**config.mk**
```make
export PLATFORM = ihp-sg13g2
export DESIGN_NAME = reg_file_wr_arbiter
export DESIGN_NICKNAME = d
export VERILOG_FILES = /design/src/rtl/reg_file_wr_arbiter.sv
export SDC_FILE = /design/constraint.sdc
export NUM_CORES = 1
export LEC_CHECK = 0
export ABC_CLOCK_PERIOD_IN_PS = 2650
export BUFFER_PORTS_ARGS = -buffer_cell sg13g2_buf_4
export CELL_PAD_IN_SITES_DETAIL_PLACEMENT = 0
export CELL_PAD_IN_SITES_GLOBAL_PLACEMENT = 1
export CORE_MARGIN = 24
export CORE_UTILIZATION = 25
export CTS_CLUSTER_DIAMETER = 200
export DETAILED_ROUTE_END_ITERATION = 8
export HOLD_SLACK_MARGIN = 0.05
export PLACE_DENSITY_LB_ADDON = 0.1
export SYNTH_ARGS = -nofsm -noshare
export SYNTH_HDL_FRONTEND = slang
export SYNTH_SLANG_ARGS = --single-unit
```
**constraint.sdc**
```tcl
create_clock -name clk -period 2.65 [get_ports clk]
set_input_delay 0.1325 -clock clk [delete_from_list [all_inputs] [get_ports clk]]
set_output_delay 0.1325 -clock clk [all_outputs]
set_load 0.02 [all_outputs]
```
**src/rtl/reg_file_wr_arbiter.sv**
```systemverilog
// Round-robin arbiter sharing the reg_file write port between requesters A and B.
// Optional combinational read forwarding of the in-flight write: define REGARB_BYPASS_EN.
module reg_file_wr_arbiter #(
  parameter int DATA_WIDTH = 32,
  parameter int ADDR_WIDTH = 5
) (
  input  logic                  clk,
  input  logic                  rst,
  input  logic                  a_valid,
  output logic                  a_ready,
  input  logic [ADDR_WIDTH-1:0] a_addr,
  input  logic [DATA_WIDTH-1:0] a_data,
  input  logic                  b_valid,
  output logic                  b_ready,
  input  logic [ADDR_WIDTH-1:0] b_addr,
  input  logic [DATA_WIDTH-1:0] b_data,
`ifdef REGARB_BYPASS_EN
  input  logic [ADDR_WIDTH-1:0] raddr1,
  input  logic [ADDR_WIDTH-1:0] raddr2,
  input  logic [DATA_WIDTH-1:0] rf_rdata1,
  input  logic [DATA_WIDTH-1:0] rf_rdata2,
  output logic [DATA_WIDTH-1:0] rdata1,
  output logic [DATA_WIDTH-1:0] rdata2,
`endif
  output logic                  wen,
  output logic [ADDR_WIDTH-1:0] waddr,
  output logic [DATA_WIDTH-1:0] wdata,
  output logic                  busy
);

  logic                  r_bufa_v;
  logic [ADDR_WIDTH-1:0] r_bufa_addr;
  logic [DATA_WIDTH-1:0] r_bufa_data;
  logic                  r_bufb_v;
  logic [ADDR_WIDTH-1:0] r_bufb_addr;
  logic [DATA_WIDTH-1:0] r_bufb_data;
  logic                  r_ptr;
  logic                  r_wen;
  logic [ADDR_WIDTH-1:0] r_waddr;
  logic [DATA_WIDTH-1:0] r_wdata;

  logic                  w_acc_a;
  logic                  w_acc_b;
  logic                  w_grant_a;
  logic                  w_grant_b;
  logic                  w_grant;
  logic [ADDR_WIDTH-1:0] w_gnt_addr;
  logic [DATA_WIDTH-1:0] w_gnt_data;

  assign a_ready = rst & ~r_bufa_v;
  assign b_ready = rst & ~r_bufb_v;
  assign w_acc_a = a_valid & a_ready;
  assign w_acc_b = b_valid & b_ready;

  // r_ptr=0 favours A when both buffers hold an entry
  always_comb begin
    w_grant_a  = 1'b0;
    w_grant_b  = 1'b0;
    w_gnt_addr = '0;
    w_gnt_data = '0;
    if (r_bufa_v && (!r_bufb_v || !r_ptr)) begin
      w_grant_a  = 1'b1;
      w_gnt_addr = r_bufa_addr;
      w_gnt_data = r_bufa_data;
    end else if (r_bufb_v) begin
      w_grant_b  = 1'b1;
      w_gnt_addr = r_bufb_addr;
      w_gnt_data = r_bufb_data;
    end
  end

  assign w_grant = w_grant_a | w_grant_b;

  always_ff @(posedge clk or negedge rst) begin
    if (!rst) begin
      r_bufa_v    <= 1'b0;
      r_bufa_addr <= '0;
      r_bufa_data <= '0;
      r_bufb_v    <= 1'b0;
      r_bufb_addr <= '0;
      r_bufb_data <= '0;
      r_ptr       <= 1'b0;
      r_wen       <= 1'b0;
      r_waddr     <= '0;
      r_wdata     <= '0;
    end else begin
      // accept and drain are exclusive: ready is low while a buffer is full
      if (w_acc_a) begin
        r_bufa_v    <= 1'b1;
        r_bufa_addr <= a_addr;
        r_bufa_data <= a_data;
      end else if (w_grant_a) begin
        r_bufa_v <= 1'b0;
      end
      if (w_acc_b) begin
        r_bufb_v    <= 1'b1;
        r_bufb_addr <= b_addr;
        r_bufb_data <= b_data;
      end else if (w_grant_b) begin
        r_bufb_v <= 1'b0;
      end
      if (w_grant_a)
        r_ptr <= 1'b1;
      else if (w_grant_b)
        r_ptr <= 1'b0;
      // an address-0 grant still consumes its slot but never raises wen
      r_wen <= w_grant && (w_gnt_addr != '0);
      if (w_grant) begin
        r_waddr <= w_gnt_addr;
        r_wdata <= w_gnt_data;
      end
    end
  end

  assign wen   = r_wen;
  assign waddr = r_waddr;
  assign wdata = r_wdata;
  assign busy  = r_bufa_v | r_bufb_v | r_wen;

`ifdef REGARB_BYPASS_EN
  // only the write in flight is forwarded; buffered entries are not visible
  assign rdata1 = (r_wen && (r_waddr == raddr1)) ? r_wdata : rf_rdata1;
  assign rdata2 = (r_wen && (r_waddr == raddr2)) ? r_wdata : rf_rdata2;
`endif

endmodule
```
# --- Word-level counts from Yosys, hierarchy flattened ---
# Cells that the tools add are included.
op_classes:
  addsub: 0
  n_mul: 0
  n_div: 0
  order_cmp: 0
  eq_ne: 0
  n_shift: 0
  muxes: 12
  n_bitwise: 9
  n_reduce_logical: 9
ops:
  columns: ["operator", "count"]
  rows:
  - ["32-bit two-way mux", 2]
  - ["5-bit two-way mux", 2]
  - ["1-bit two-way mux", 8]
  - ["2-bit nonzero test", 3]
  - ["5-bit nonzero test", 1]
  - ["1-bit bitwise AND", 4]
  - ["1-bit bitwise OR", 3]
  - ["1-bit logical AND", 2]
  - ["1-bit logical NOT", 2]
  - ["1-bit NOT", 2]
  - ["1-bit logical OR", 1]
totals:
  register_bits: 115
  latchBits: 0
  ramBits: 0
  romBits: 0
  inputBits: 78
  output_inout_bits: 41
  wordCells: 40
  mem_count: 0

# --- Logic depth before layout (Yosys ltp) ---
# Gate-level depths: netlist (run 1).
depth:
  word_depth: 6
  ltp_mapped: 7

# --- Worst setup path before layout (run 1) ---
# No wires, ideal clock.
synth_timing:
  path_kind: "flip-flop to flip-flop"
  startpoint: "reg r_bufb_v"
  endpoint: "reg r_bufb_data[16]"
  setup_time_ns: 0.118
  arrival_ns: 0.841
  required_ns: 2.532
  setup_slack_ns: 1.691
  stages_incl_launch_ff: 6
  period_less_slack_ns: 0.959
  cell_sequence: "dfrbpq_1 nor2b_1 nand2_1 buf_4 buf_4 mux2_1"
synth_between:
  elab_chain_cells: 3
synth_lines:
  columns: ["element", "line_no", "text"]
  rows:
  - ["from (decl)", "34", "logic r_bufb_v;"]
  - ["from (signal assigned)", "79", "r_bufb_v <= 1'b0;"]
  - ["from (signal assigned)", "96", "r_bufb_v <= 1'b1;"]
  - ["from (signal assigned)", "100", "r_bufb_v <= 1'b0;"]
  - ["1-bit NOT", "51", "assign b_ready = rst & ~r_bufb_v;"]
  - ["1-bit bitwise AND", "51", null]
  - ["net b_ready", "14", "output logic b_ready,"]
  - ["1-bit bitwise AND", "53", "assign w_acc_b = b_valid & b_ready;"]
  - ["to (signal assigned)", "98", "r_bufb_data <= b_data;"]
  - ["to (decl)", "36", "logic [DATA_WIDTH-1:0] r_bufb_data;"]
# The timed path passes the listed nets, and every way through them passes these cells.
# A chain may end at the register's enable or synchronous reset.

# --- Worst setup path after layout (run 1) ---
layout_timing:
  startpoint: "in rst"
  endpoint: "reg r_bufb_data[26]"
layout_between:
  elab_chain_cells: 2
layout_lines:
  columns: ["element", "line_no", "text"]
  rows:
  - ["from (decl)", "8", "input logic rst,"]
  - ["1-bit bitwise AND", "51", null]
  - ["1-bit bitwise AND", "53", null]
# No other way between the ends.

==> impl_metrics.env, run 1 <==
export IMPL_drc=0
export IMPL_grt_overflow=0
export IMPL_path_cells="dlygate4sd3_1 > buf_4 > nor2b_1 > nand2_1 > buf_2 > buf_1 > mux2_1"
export IMPL_hold_violations=0
export IMPL_final_common_cell="buf_4"
export IMPL_drive_above_1_share=0.245
export IMPL_firstDrtPassIters=4
export IMPL_root_buffer="buf_8"
export IMPL_postCtsSetupBuffers=0
export IMPL_clock_path_buffers=3
export IMPL_status="complete, but fails checks"
export IMPL_pwr_density_cell_nw_per_um2=473
export IMPL_rsz0062_at_grt="false"
export IMPL_cts_resized=0
export IMPL_slew_viol_final=0
export IMPL_drt_iter0_drc=130
export IMPL_die_w_um=239
export IMPL_avgSynthCellArea_um2=21.9
export IMPL_taps=0
export IMPL_cts_clk_slew_worst_paths_ns=0.02
export IMPL_syn_area_um2=9080
export IMPL_fin_tns_setup_ns=0
export IMPL_h_tree_depth=5
export IMPL_antenna_cells=0
export IMPL_numCtsBuffers=49
export IMPL_drv_cap=0
export IMPL_routedWlPerCell_um=31.5
export IMPL_worstPathArrival_ns=1.68
export IMPL_wl_mm=22.0
export IMPL_preCtsSetupSlack_ns=1.18
export IMPL_hp_class="primary input to flop"
export IMPL_peakVddDrop_mv=5.37
export IMPL_placedInstanceArea_um2=10900
export IMPL_io_buffers=118
export IMPL_ant_nets=0
export IMPL_crit_path_top_delay_cell="dlygate4sd3_1"
export IMPL_grt_max_degree=17
export IMPL_period_share=0.544
export IMPL_worst_path_max_fanout=8
export IMPL_tightest_slew_ns=0.297
export IMPL_post_dp_hpwl_mm=16.8
export IMPL_critPathRequiredTime_ns=2.89
export IMPL_yosys_warnings=1
export IMPL_cts_hold_buf=75
export IMPL_violations="max-fanout violations"
export IMPL_start_util=0.258
export IMPL_path_delay_family="buffers and inverters"
export IMPL_yosysUniqueCellTypes=19
export IMPL_grt_pass1_vias=4497
export IMPL_worstSetupEndpointType="flop"
export IMPL_power_leakage_nw=1480
export IMPL_drv_fanout=1
export IMPL_die_h_um=239
export IMPL_fin_crit_ns=1.44
export IMPL_setup_violations_final=0
export IMPL_max_stage_delay_ns=0.36
export IMPL_io_pins=119
export IMPL_max_freq_mhz=694
export IMPL_finClkSkew_ns=0.00367
export IMPL_vias=3860
export IMPL_synth_seq_cells=115
export IMPL_relSlewSlack=0.882
export IMPL_nNetsFinal=765
export IMPL_area_growth_syn_to_layout_pct=50.8
export IMPL_die_area_um2=56900
export IMPL_seq_area_frac_synth=0.621
export IMPL_cts_tree="done"
export IMPL_path_buf_inv=4
export IMPL_rows=49
export IMPL_gr_usage_all_layers=0.0521
export IMPL_grt_pass1_wl_mm=33.4
export IMPL_detail_route_vias_per_cell=5.53
export IMPL_start_kind="primary input"
export IMPL_fin_area_um2=13700
export IMPL_core_um2=35200
export IMPL_place_gp_congestion=0.523
export IMPL_setup_slack_ns=1.21
export IMPL_clock_latency_ns=0.36
export IMPL_synthCells=415
export IMPL_crit_type="primary input to flop"
export IMPL_final_cell_mix="118 x buf_4, 115 x dfrbpq_1, 75 x dlygate4sd3_1, 74 x mux2_1, 53 x buf_1"
export IMPL_syn_nets=493
export IMPL_clock_sinks=115
export IMPL_grt_antenna_before_repair=0
==> per-layer routing <==
metal / routed length, um / part of all wire / vias to the layer above / global-route usage
Metal1: - / - / 2093 / -
Metal2: 11500 / 0.53 / 1752 / 0.120
Metal3: 10300 / 0.47 / 15 / 0.0909
Metal4: 82 / 0.0037 / 0 / 0
Metal5: 0 / 0 / - / 0
==> layout make-up <==
| class | instances | area (um2) |
|---|---|---|
| clock buffer | 49 | 1500 |
| clock inverter | 13 | 70.8 |
| timing repair buffer | 248 | 3340 |
| sequential | 115 | 5630 |
| fill | 2135 | 21500 |
| inverter | 37 | 201 |
| multi-input combinational | 236 | 2930 |
==> registers in the layout (all words and copies together), names as in the netlist <==
register / count
r_bufa_v: 1
waddr: 5
r_bufa_addr: 5
wen: 1
r_ptr: 1
wdata: 32
r_bufb_data: 32
r_bufb_addr: 5
r_bufb_v: 1
r_bufa_data: 32
==> worst register-to-register path, stage by stage, from the launching register on <==
cell and delay [ns]:
dfrbpq_1 0.27, nand2b_2 0.16, and2_1 0.18, buf_1 0.20, buf_1 0.22, a221oi_1 0.21
==> cell usage after synthesis (all sizes together) <==
library cell  number  area, um2
nand2b            36        332
or2                1       9.07
nor2              35        254
a22oi              4       43.4
nor2b              2       21.8
dfrbpq           115       5630
inv               37        201
a221oi            34        494
nand4              1       10.9
buf               27        307
o21ai             37        336
mux2              74       1340
and2               2       18.1
nand2             10       72.6
==> path summary, 6_finish.rpt <==
check,startpoint,cells after the start,end,slack (ns)
worst min register to register,waddr[1]$_DFFE_PN0P_,2,waddr[1]$_DFFE_PN0P_,0.29
max in group asynchronous,rst,5,r_bufa_data[22]$_DFFE_PN0P_,1.47
min in group asynchronous,rst,2,r_bufa_data[2]$_DFFE_PN0P_,0.36
worst min-delay path,a_valid,3,r_bufa_data[21]$_DFFE_PN0P_,0.18
worst max-delay path,rst,7,r_bufb_data[26]$_DFFE_PN0P_,1.21
worst max register to register,r_bufa_v$_DFFE_PN0P_,5,wdata[16]$_DFFE_PN0P_,1.25
==> stage by stage <==
stage / total power, W / utilization / std cells / hold slack [ns]
floorplan: 0.00346 / - / 415 / 0.230
global placement: 0.00395 / 0.309 / 561 / 0.284
detailed placement: 0.00395 / 0.309 / 561 / 0.281
CTS: 0.00654 / 0.389 / 698 / 0.161
global route: 0.00674 / 0.389 / 698 / 0.175
finish: 0.00648 / 0.389 / 698 / 0.180
==> logic make-up after synthesis <==
logic type             after synthesis  synth area share
multiplexers                        74             0.148
flip-flops                         115             0.621
buffers and inverters               64            0.0560
AO/OA/AOI/OAI                       75            0.0961
AND/OR/NAND/NOR                     87            0.0792
==> report_power, final <==
group	switching, W	internal [W]	total (W)
Clock	0.000698	0.00180	0.00250
Combinational	0.000403	0.000551	0.000954
Sequential	0.000173	0.00285	0.00302
Total	0.00127	0.00520	0.00648
(Power assumes the default switching activity.)
==> run 2, diff against run 1 <==
--- a/config.mk
+++ b/config.mk
@@ -5,7 +5,7 @@
 export SDC_FILE = /design/constraint.sdc
 export NUM_CORES = 1
 export LEC_CHECK = 0
-export ABC_CLOCK_PERIOD_IN_PS = 2650
+export ABC_CLOCK_PERIOD_IN_PS = 1250
 export BUFFER_PORTS_ARGS = -buffer_cell sg13g2_buf_4
 export CELL_PAD_IN_SITES_DETAIL_PLACEMENT = 0
 export CELL_PAD_IN_SITES_GLOBAL_PLACEMENT = 1
==> constraint.sdc (replaced) <==
create_clock -name clk -period 1.25 [get_ports clk]
set_input_delay 0.0625 -clock clk [delete_from_list [all_inputs] [get_ports clk]]
set_output_delay 0.0625 -clock clk [all_outputs]
set_load 0.02 [all_outputs]
==> run 2 against run 1 <==
  * The run still ends with max-fanout violations unresolved
  * Combinational power rose by 120%
  * Clock power grew 110%
  * First-iteration DRC count fell by 38%
  * Flip-flop and latch count unchanged
  * Power up 110%
  * Die area unchanged
  * Non-clock buffer count grew 17
  * Clock skew rose by 0.023 ns
  * Core utilization grew 0.68 points
  * Critical path depth shrank 2
  * Sequential share of layout area fell by 0.70 points
  * Hold slack gained 0.070 ns
==> impl_metrics.env, run 2 (synthesis gave the netlist of run 1 again) <==
export IMPL_drive_above_1_share=0.263
export IMPL_io_buffers=118
export IMPL_post_dp_hpwl_mm=16.9
export IMPL_place_gp_congestion=0.523
export IMPL_drv_cap=0
export IMPL_drv_fanout=1
export IMPL_wl_metal4_um=171
export IMPL_die_area_um2=56900
export IMPL_peakVddDrop_mv=10.4
export IMPL_grt_max_degree=17
export IMPL_detail_route_vias_per_cell=5.55
export IMPL_fin_crit_ns=1.12
export IMPL_clock_path_buffers=3
export IMPL_tightest_slew_ns=0.250
export IMPL_routedWlPerCell_um=30.6
export IMPL_clock_sinks=115
export IMPL_clock_latency_ns=0.38
export IMPL_pwr_density_cell_nw_per_um2=991
export IMPL_wl_metal2_mm=11.0
export IMPL_nNetsFinal=782
export IMPL_relSlewSlack=0.900
export IMPL_io_pins=119
export IMPL_gr_usage_all_layers=0.0519
export IMPL_start_kind="flop"
export IMPL_status="complete, but fails checks"
export IMPL_p_total_w=0.0138
export IMPL_taps=0
export IMPL_grt_pass1_wl_mm=32.9
export IMPL_grt_pass1_vias=4553
export IMPL_rsz0062_at_grt="false"
export IMPL_slew_viol_final=0
export IMPL_critPathRequiredTime_ns=1.19
export IMPL_antenna_cells=0
export IMPL_wl_metal3_mm=10.7
export IMPL_area_growth_syn_to_layout_pct=53.4
export IMPL_setup_violations_final=0
export IMPL_ant_nets=0
export IMPL_h_tree_depth=5
export IMPL_hold_violations=0
export IMPL_vias=3970
export IMPL_die_h_um=239
export IMPL_violations="max-fanout violations"
export IMPL_max_freq_mhz=892
export IMPL_firstDrtPassIters=4
export IMPL_worstSetupEndpointType="primary output"
export IMPL_worstPathArrival_ns=1.06
export IMPL_crit_type="flop to primary output"
export IMPL_drt_iter0_drc=81
export IMPL_numCtsBuffers=49
export IMPL_root_buffer="buf_8"
export IMPL_period_share=0.896
export IMPL_cts_tree="done"
export IMPL_grt_antenna_before_repair=0
export IMPL_grt_overflow=0
export IMPL_routed_top_layer="Metal4"
export IMPL_hp_class="primary input to flop"
export IMPL_fin_tns_setup_ns=0
export IMPL_finClkSkew_ns=0.0269
export IMPL_final_cell_mix="127 x buf_4, 115 x dfrbpq_1, 77 x dlygate4sd3_1, 74 x mux2_1, 52 x buf_1"
export IMPL_worst_path_max_fanout=7
export IMPL_die_w_um=239
export IMPL_cts_clk_slew_worst_paths_ns=0.02
export IMPL_drc=0
export IMPL_wl_mm=21.9
export IMPL_power_leakage_nw=1460
export IMPL_core_um2=35200
export IMPL_start_util=0.258
export IMPL_rows=49
export IMPL_final_common_cell="buf_4"
## run 2: changes by cell type in the layout (fill, tap and decap cells not counted), sizes merged
cell / delta
buf: +15
dlygate4sd3: +2
## run 2: cell type report
class                           instances  area, um2
Fill cell                            2142      21300
Clock buffer                           49       1500
Timing Repair Buffer                  265       3570
Clock inverter                         13       70.8
Multi-Input combinational cell        236       2940
Inverter                               37        201
Sequential cell                       115       5630
## run 2: layer usage
metal   vias up  global-route usage
Metal1     2131                   -
Metal2     1823               0.118
Metal3       16              0.0924
Metal4        0                   0
Metal5        -                   0
## run 2: where the power goes
group / switching, W / internal, W / total, W
registers: 0.000384 / 0.00604 / 0.00643
logic: 0.000857 / 0.00120 / 0.00206
clock network: 0.00148 / 0.00382 / 0.00530
total: 0.00272 / 0.0111 / 0.0138
## run 2: stage by stage
| stage | utilization | hold slack [ns] | instance area [um2] | cells | worst slack, ns |
|---|---|---|---|---|---|
| 2_1_floorplan | - | 0.160 | 9080 | 415 | 0.291 |
| 3_3_place_gp | 0.314 | 0.259 | 11100 | 573 | 0.158 |
| 3_5_place_dp | 0.314 | 0.258 | 11100 | 573 | 0.146 |
| 4_1_cts | 0.393 | 0.0598 | 13800 | 709 | 0.0377 |
| 5_1_grt | 0.395 | 0.151 | 13900 | 715 | 0.0315 |
| 6_report | 0.395 | 0.250 | 13900 | 715 | 0.130 |
## run 2: final timing paths
kind | to | cells past startpoint | start | slack (ns)
max | busy | 5 | r_bufa_v$_DFFE_PN0P_ | 0.13
min | r_bufb_data[26]$_DFFE_PN0P_ | 3 | b_data[26] | 0.25
max reg2reg | wdata[19]$_DFFE_PN0P_ | 5 | r_bufa_v$_DFFE_PN0P_ | 0.15
min reg2reg | wdata[31]$_DFFE_PN0P_ | 2 | r_bufb_data[31]$_DFFE_PN0P_ | 0.28
max in group asynchronous | r_bufa_data[18]$_DFFE_PN0P_ | 5 | rst | 0.19
min in group asynchronous | r_bufb_addr[0]$_DFFE_PN0P_ | 3 | rst | 0.42
## run 2: repair_timing
action,in CTS,in global routing
hold buffers,74,3
hold endpoints to repair,74,13
setup buffers,0,3
pin swaps,0,1
setup endpoints to repair,1,1
gates resized for setup,2,1
gates cloned,0,0
## run 2: critical path, stage by stage (launching register included)
cell	delay [ns]
dfrbpq_1	0.20
buf_4	0.11
buf_1	0.10
nor2_2	0.11
nand2b_1	0.08
buf_4	0.09
==> run 3, diff against run 2 <==
--- a/config.mk
+++ b/config.mk
@@ -5,6 +5,7 @@
 export SDC_FILE = /design/constraint.sdc
 export NUM_CORES = 1
 export LEC_CHECK = 0
+export ABC_AREA = 1
 export ABC_CLOCK_PERIOD_IN_PS = 1250
 export BUFFER_PORTS_ARGS = -buffer_cell sg13g2_buf_4
 export CELL_PAD_IN_SITES_DETAIL_PLACEMENT = 0
==> run 3 against run 2 <==
  * The run still ends with max-fanout violations unresolved
  * Hold slack worse by 0.15 ns
  * Routed wire length decreased by 6.4%
  * Synthesized cell count shrank 8.9%
  * Power rose by 25%
  * Sequential share of layout area increased by 2.0 points
  * Flip-flop and latch count stayed put
  * Clock power barely moved
  * Register-to-register slack barely moved
  * Clock skew decreased by 0.023 ns
  * Critical path type unchanged
  * Highest routed layer unchanged
==> impl_metrics.env, run 3 <==
export IMPL_synth_commonest_cells="115 x dfrbpq_1, 109 x nand2_1, 73 x mux2_1"
export IMPL_wl_metal2_mm=10.3
export IMPL_fin_tns_setup_ns=0
export IMPL_root_buffer="buf_8"
export IMPL_fin_area_um2=13300
export IMPL_grt_antenna_before_repair=0
export IMPL_clock_latency_ns=0.37
export IMPL_finClkSkew_ns=0.00384
export IMPL_core_um2=33600
export IMPL_final_common_cell="buf_4"
export IMPL_wl_metal4_um=24
export IMPL_grt_overflow=0
export IMPL_power_leakage_nw=1400
export IMPL_h_tree_depth=5
export IMPL_wl_metal3_mm=10.2
export IMPL_fin_util=0.394
export IMPL_peakVddDrop_mv=17.2
export IMPL_die_area_um2=54500
export IMPL_synthTopCellsByArea="dfrbpq_1 65%, mux2_1 15%, nand2_1 9.2%"
export IMPL_pwr_density_cell_nw_per_um2=1300
export IMPL_yosysMostFrequentCell="dfrbpq_1"
export IMPL_drive_above_1_share=0.279
export IMPL_io_pins=119
export IMPL_relSlewSlack=0.902
export IMPL_start_util=0.256
export IMPL_max_freq_mhz=890
export IMPL_numCtsBuffers=49
export IMPL_io_buffers=118
export IMPL_nNetsFinal=734
export IMPL_synth_seq_cells=115
export IMPL_period_share=0.899
export IMPL_crit_type="flop to primary output"
export IMPL_routed_top_layer="Metal4"
export IMPL_firstDrtPassIters=4
export IMPL_place_gp_congestion=0.532
export IMPL_tightest_slew_ns=0.245
export IMPL_cts_tree="done"
export IMPL_worstSetupEndpointType="primary output"
export IMPL_final_cell_mix="120 x buf_4, 115 x dfrbpq_1, 109 x nand2_1, 75 x dlygate4sd3_1, 73 x mux2_1"
export IMPL_worstPathArrival_ns=1.06
export IMPL_rows=48
export IMPL_start_kind="flop"
export IMPL_routedWlPerCell_um=30.7
export IMPL_grt_pass1_wl_mm=31.5
export IMPL_die_w_um=233
export IMPL_synthCells=378
export IMPL_drv_cap=0
export IMPL_status="complete, but fails checks"
export IMPL_detail_route_vias_per_cell=5.39
export IMPL_yosys_warnings=1
export IMPL_area_growth_syn_to_layout_pct=54.1
export IMPL_cts_clk_slew_worst_paths_ns=0.02
export IMPL_placedInstanceArea_um2=10400
export IMPL_yosysTopAreaCell="dfrbpq_1"
export IMPL_ant_nets=0
export IMPL_hold_violations=0
export IMPL_die_h_um=233
export IMPL_hp_class="primary input to flop"
export IMPL_slew_viol_final=0
export IMPL_gr_usage_all_layers=0.0524
export IMPL_rsz0062_at_grt="false"
export IMPL_synth_top_cell_area_share=0.655
export IMPL_yosysUniqueCellTypes=17
export IMPL_grt_pass1_vias=4274
export IMPL_setup_violations_final=0
export IMPL_clock_path_buffers=3
export IMPL_vias=3593
export IMPL_setup_slack_ns=0.126
export IMPL_drc=0
export IMPL_clock_sinks=115
export IMPL_wl_mm=20.5
export IMPL_fin_crit_ns=1.12
export IMPL_syn_nets=456
export IMPL_seq_area_frac_synth=0.655
export IMPL_post_dp_hpwl_mm=15.6
export IMPL_taps=0
export IMPL_drv_fanout=1
export IMPL_synth_ff_type="dfrbpq_1"
export IMPL_violations="max-fanout violations"
export IMPL_critPathRequiredTime_ns=1.19
export IMPL_syn_area_um2=8600
export IMPL_worst_path_max_fanout=8
export IMPL_antenna_cells=0
export IMPL_drt_iter0_drc=91
export IMPL_preCtsSetupSlack_ns=0.160
export IMPL_avgSynthCellArea_um2=22.8
export IMPL_grt_max_degree=17
-- run 3: cell count changes after synthesis, sizes merged, moves of 3 or more --
cell	delta
nand2	+101
nand2b	-35
a221oi	-34
o21ai	-34
nand3	+33
inv	-30
nor2	-29
buf	-7
a21o	+6
a22oi	-4
a21oi	+3
-- run 3: per-stage QoR --
| stage | std cells | total power [W] | hold WS (ns) |
|---|---|---|---|
| after floorplan | 378 | 0.0103 | 0.160 |
| after global placement | 530 | 0.0119 | 0.240 |
| after detailed placement | 530 | 0.0119 | 0.255 |
| after CTS | 667 | 0.0174 | 0.0805 |
| after global routing | 667 | 0.0181 | 0.0845 |
| final | 667 | 0.0172 | 0.102 |
-- run 3: per-layer routing --
metal,track usage,vias to the layer above
Metal5,0,-
Metal1,-,1936
Metal4,0,0
Metal3,0.0952,12
Metal2,0.116,1645
-- run 3: kinds of logic after synthesis --
group / after synthesis / share of synthesized area
buf+inv: 27 / 0.0397
flops: 115 / 0.655
mux: 73 / 0.154
compound gates: 12 / 0.0152
simple gates: 151 / 0.136
-- run 3: final timing paths --
path / endpoint / cells after the start / from / slack (ns)
min in group asynchronous: r_bufa_addr[2]$_DFFE_PN0P_ / 2 / rst / 0.27
max: busy / 5 / r_bufb_v$_DFFE_PN0P_ / 0.13
min reg2reg: r_bufa_addr[4]$_DFFE_PN0P_ / 2 / r_bufa_addr[4]$_DFFE_PN0P_ / 0.29
min: r_bufb_addr[4]$_DFFE_PN0P_ / 4 / b_valid / 0.10
max reg2reg: wdata[17]$_DFFE_PN0P_ / 6 / r_bufb_v$_DFFE_PN0P_ / 0.15
max in group asynchronous: wdata[7]$_DFFE_PN0P_ / 5 / rst / 0.32
-- run 3: timing repair --
action	CTS	global route
hold buffers	75	0
setup buffers	0	0
resized for setup	1	2
pin swaps	0	0
hold endpoints to repair	81	0
endpoints found under the setup margin	1	1
-- run 3: worst max-delay path, stage by stage, from the launching register on --
cell	delay [ns]
dfrbpq_1	0.21
nor2_2	0.10
buf_8	0.11
buf_1	0.11
nand2b_1	0.07
buf_4	0.09
-- run 3: final cells by class --
class,instances,area [um2]
clock inverters,13,70.8
inverters,7,39.9
flip-flops and latches,115,5630
fillers,2042,20400
clock buffers,49,1500
repair buffers,247,3380
multi-input cells,236,2630
-- run 3: power by group --
part | internal, W | switching, W | total (W)
Combinational | 0.00202 | 0.00174 | 0.00376
Clock | 0.00382 | 0.00151 | 0.00533
Sequential | 0.00753 | 0.000626 | 0.00815
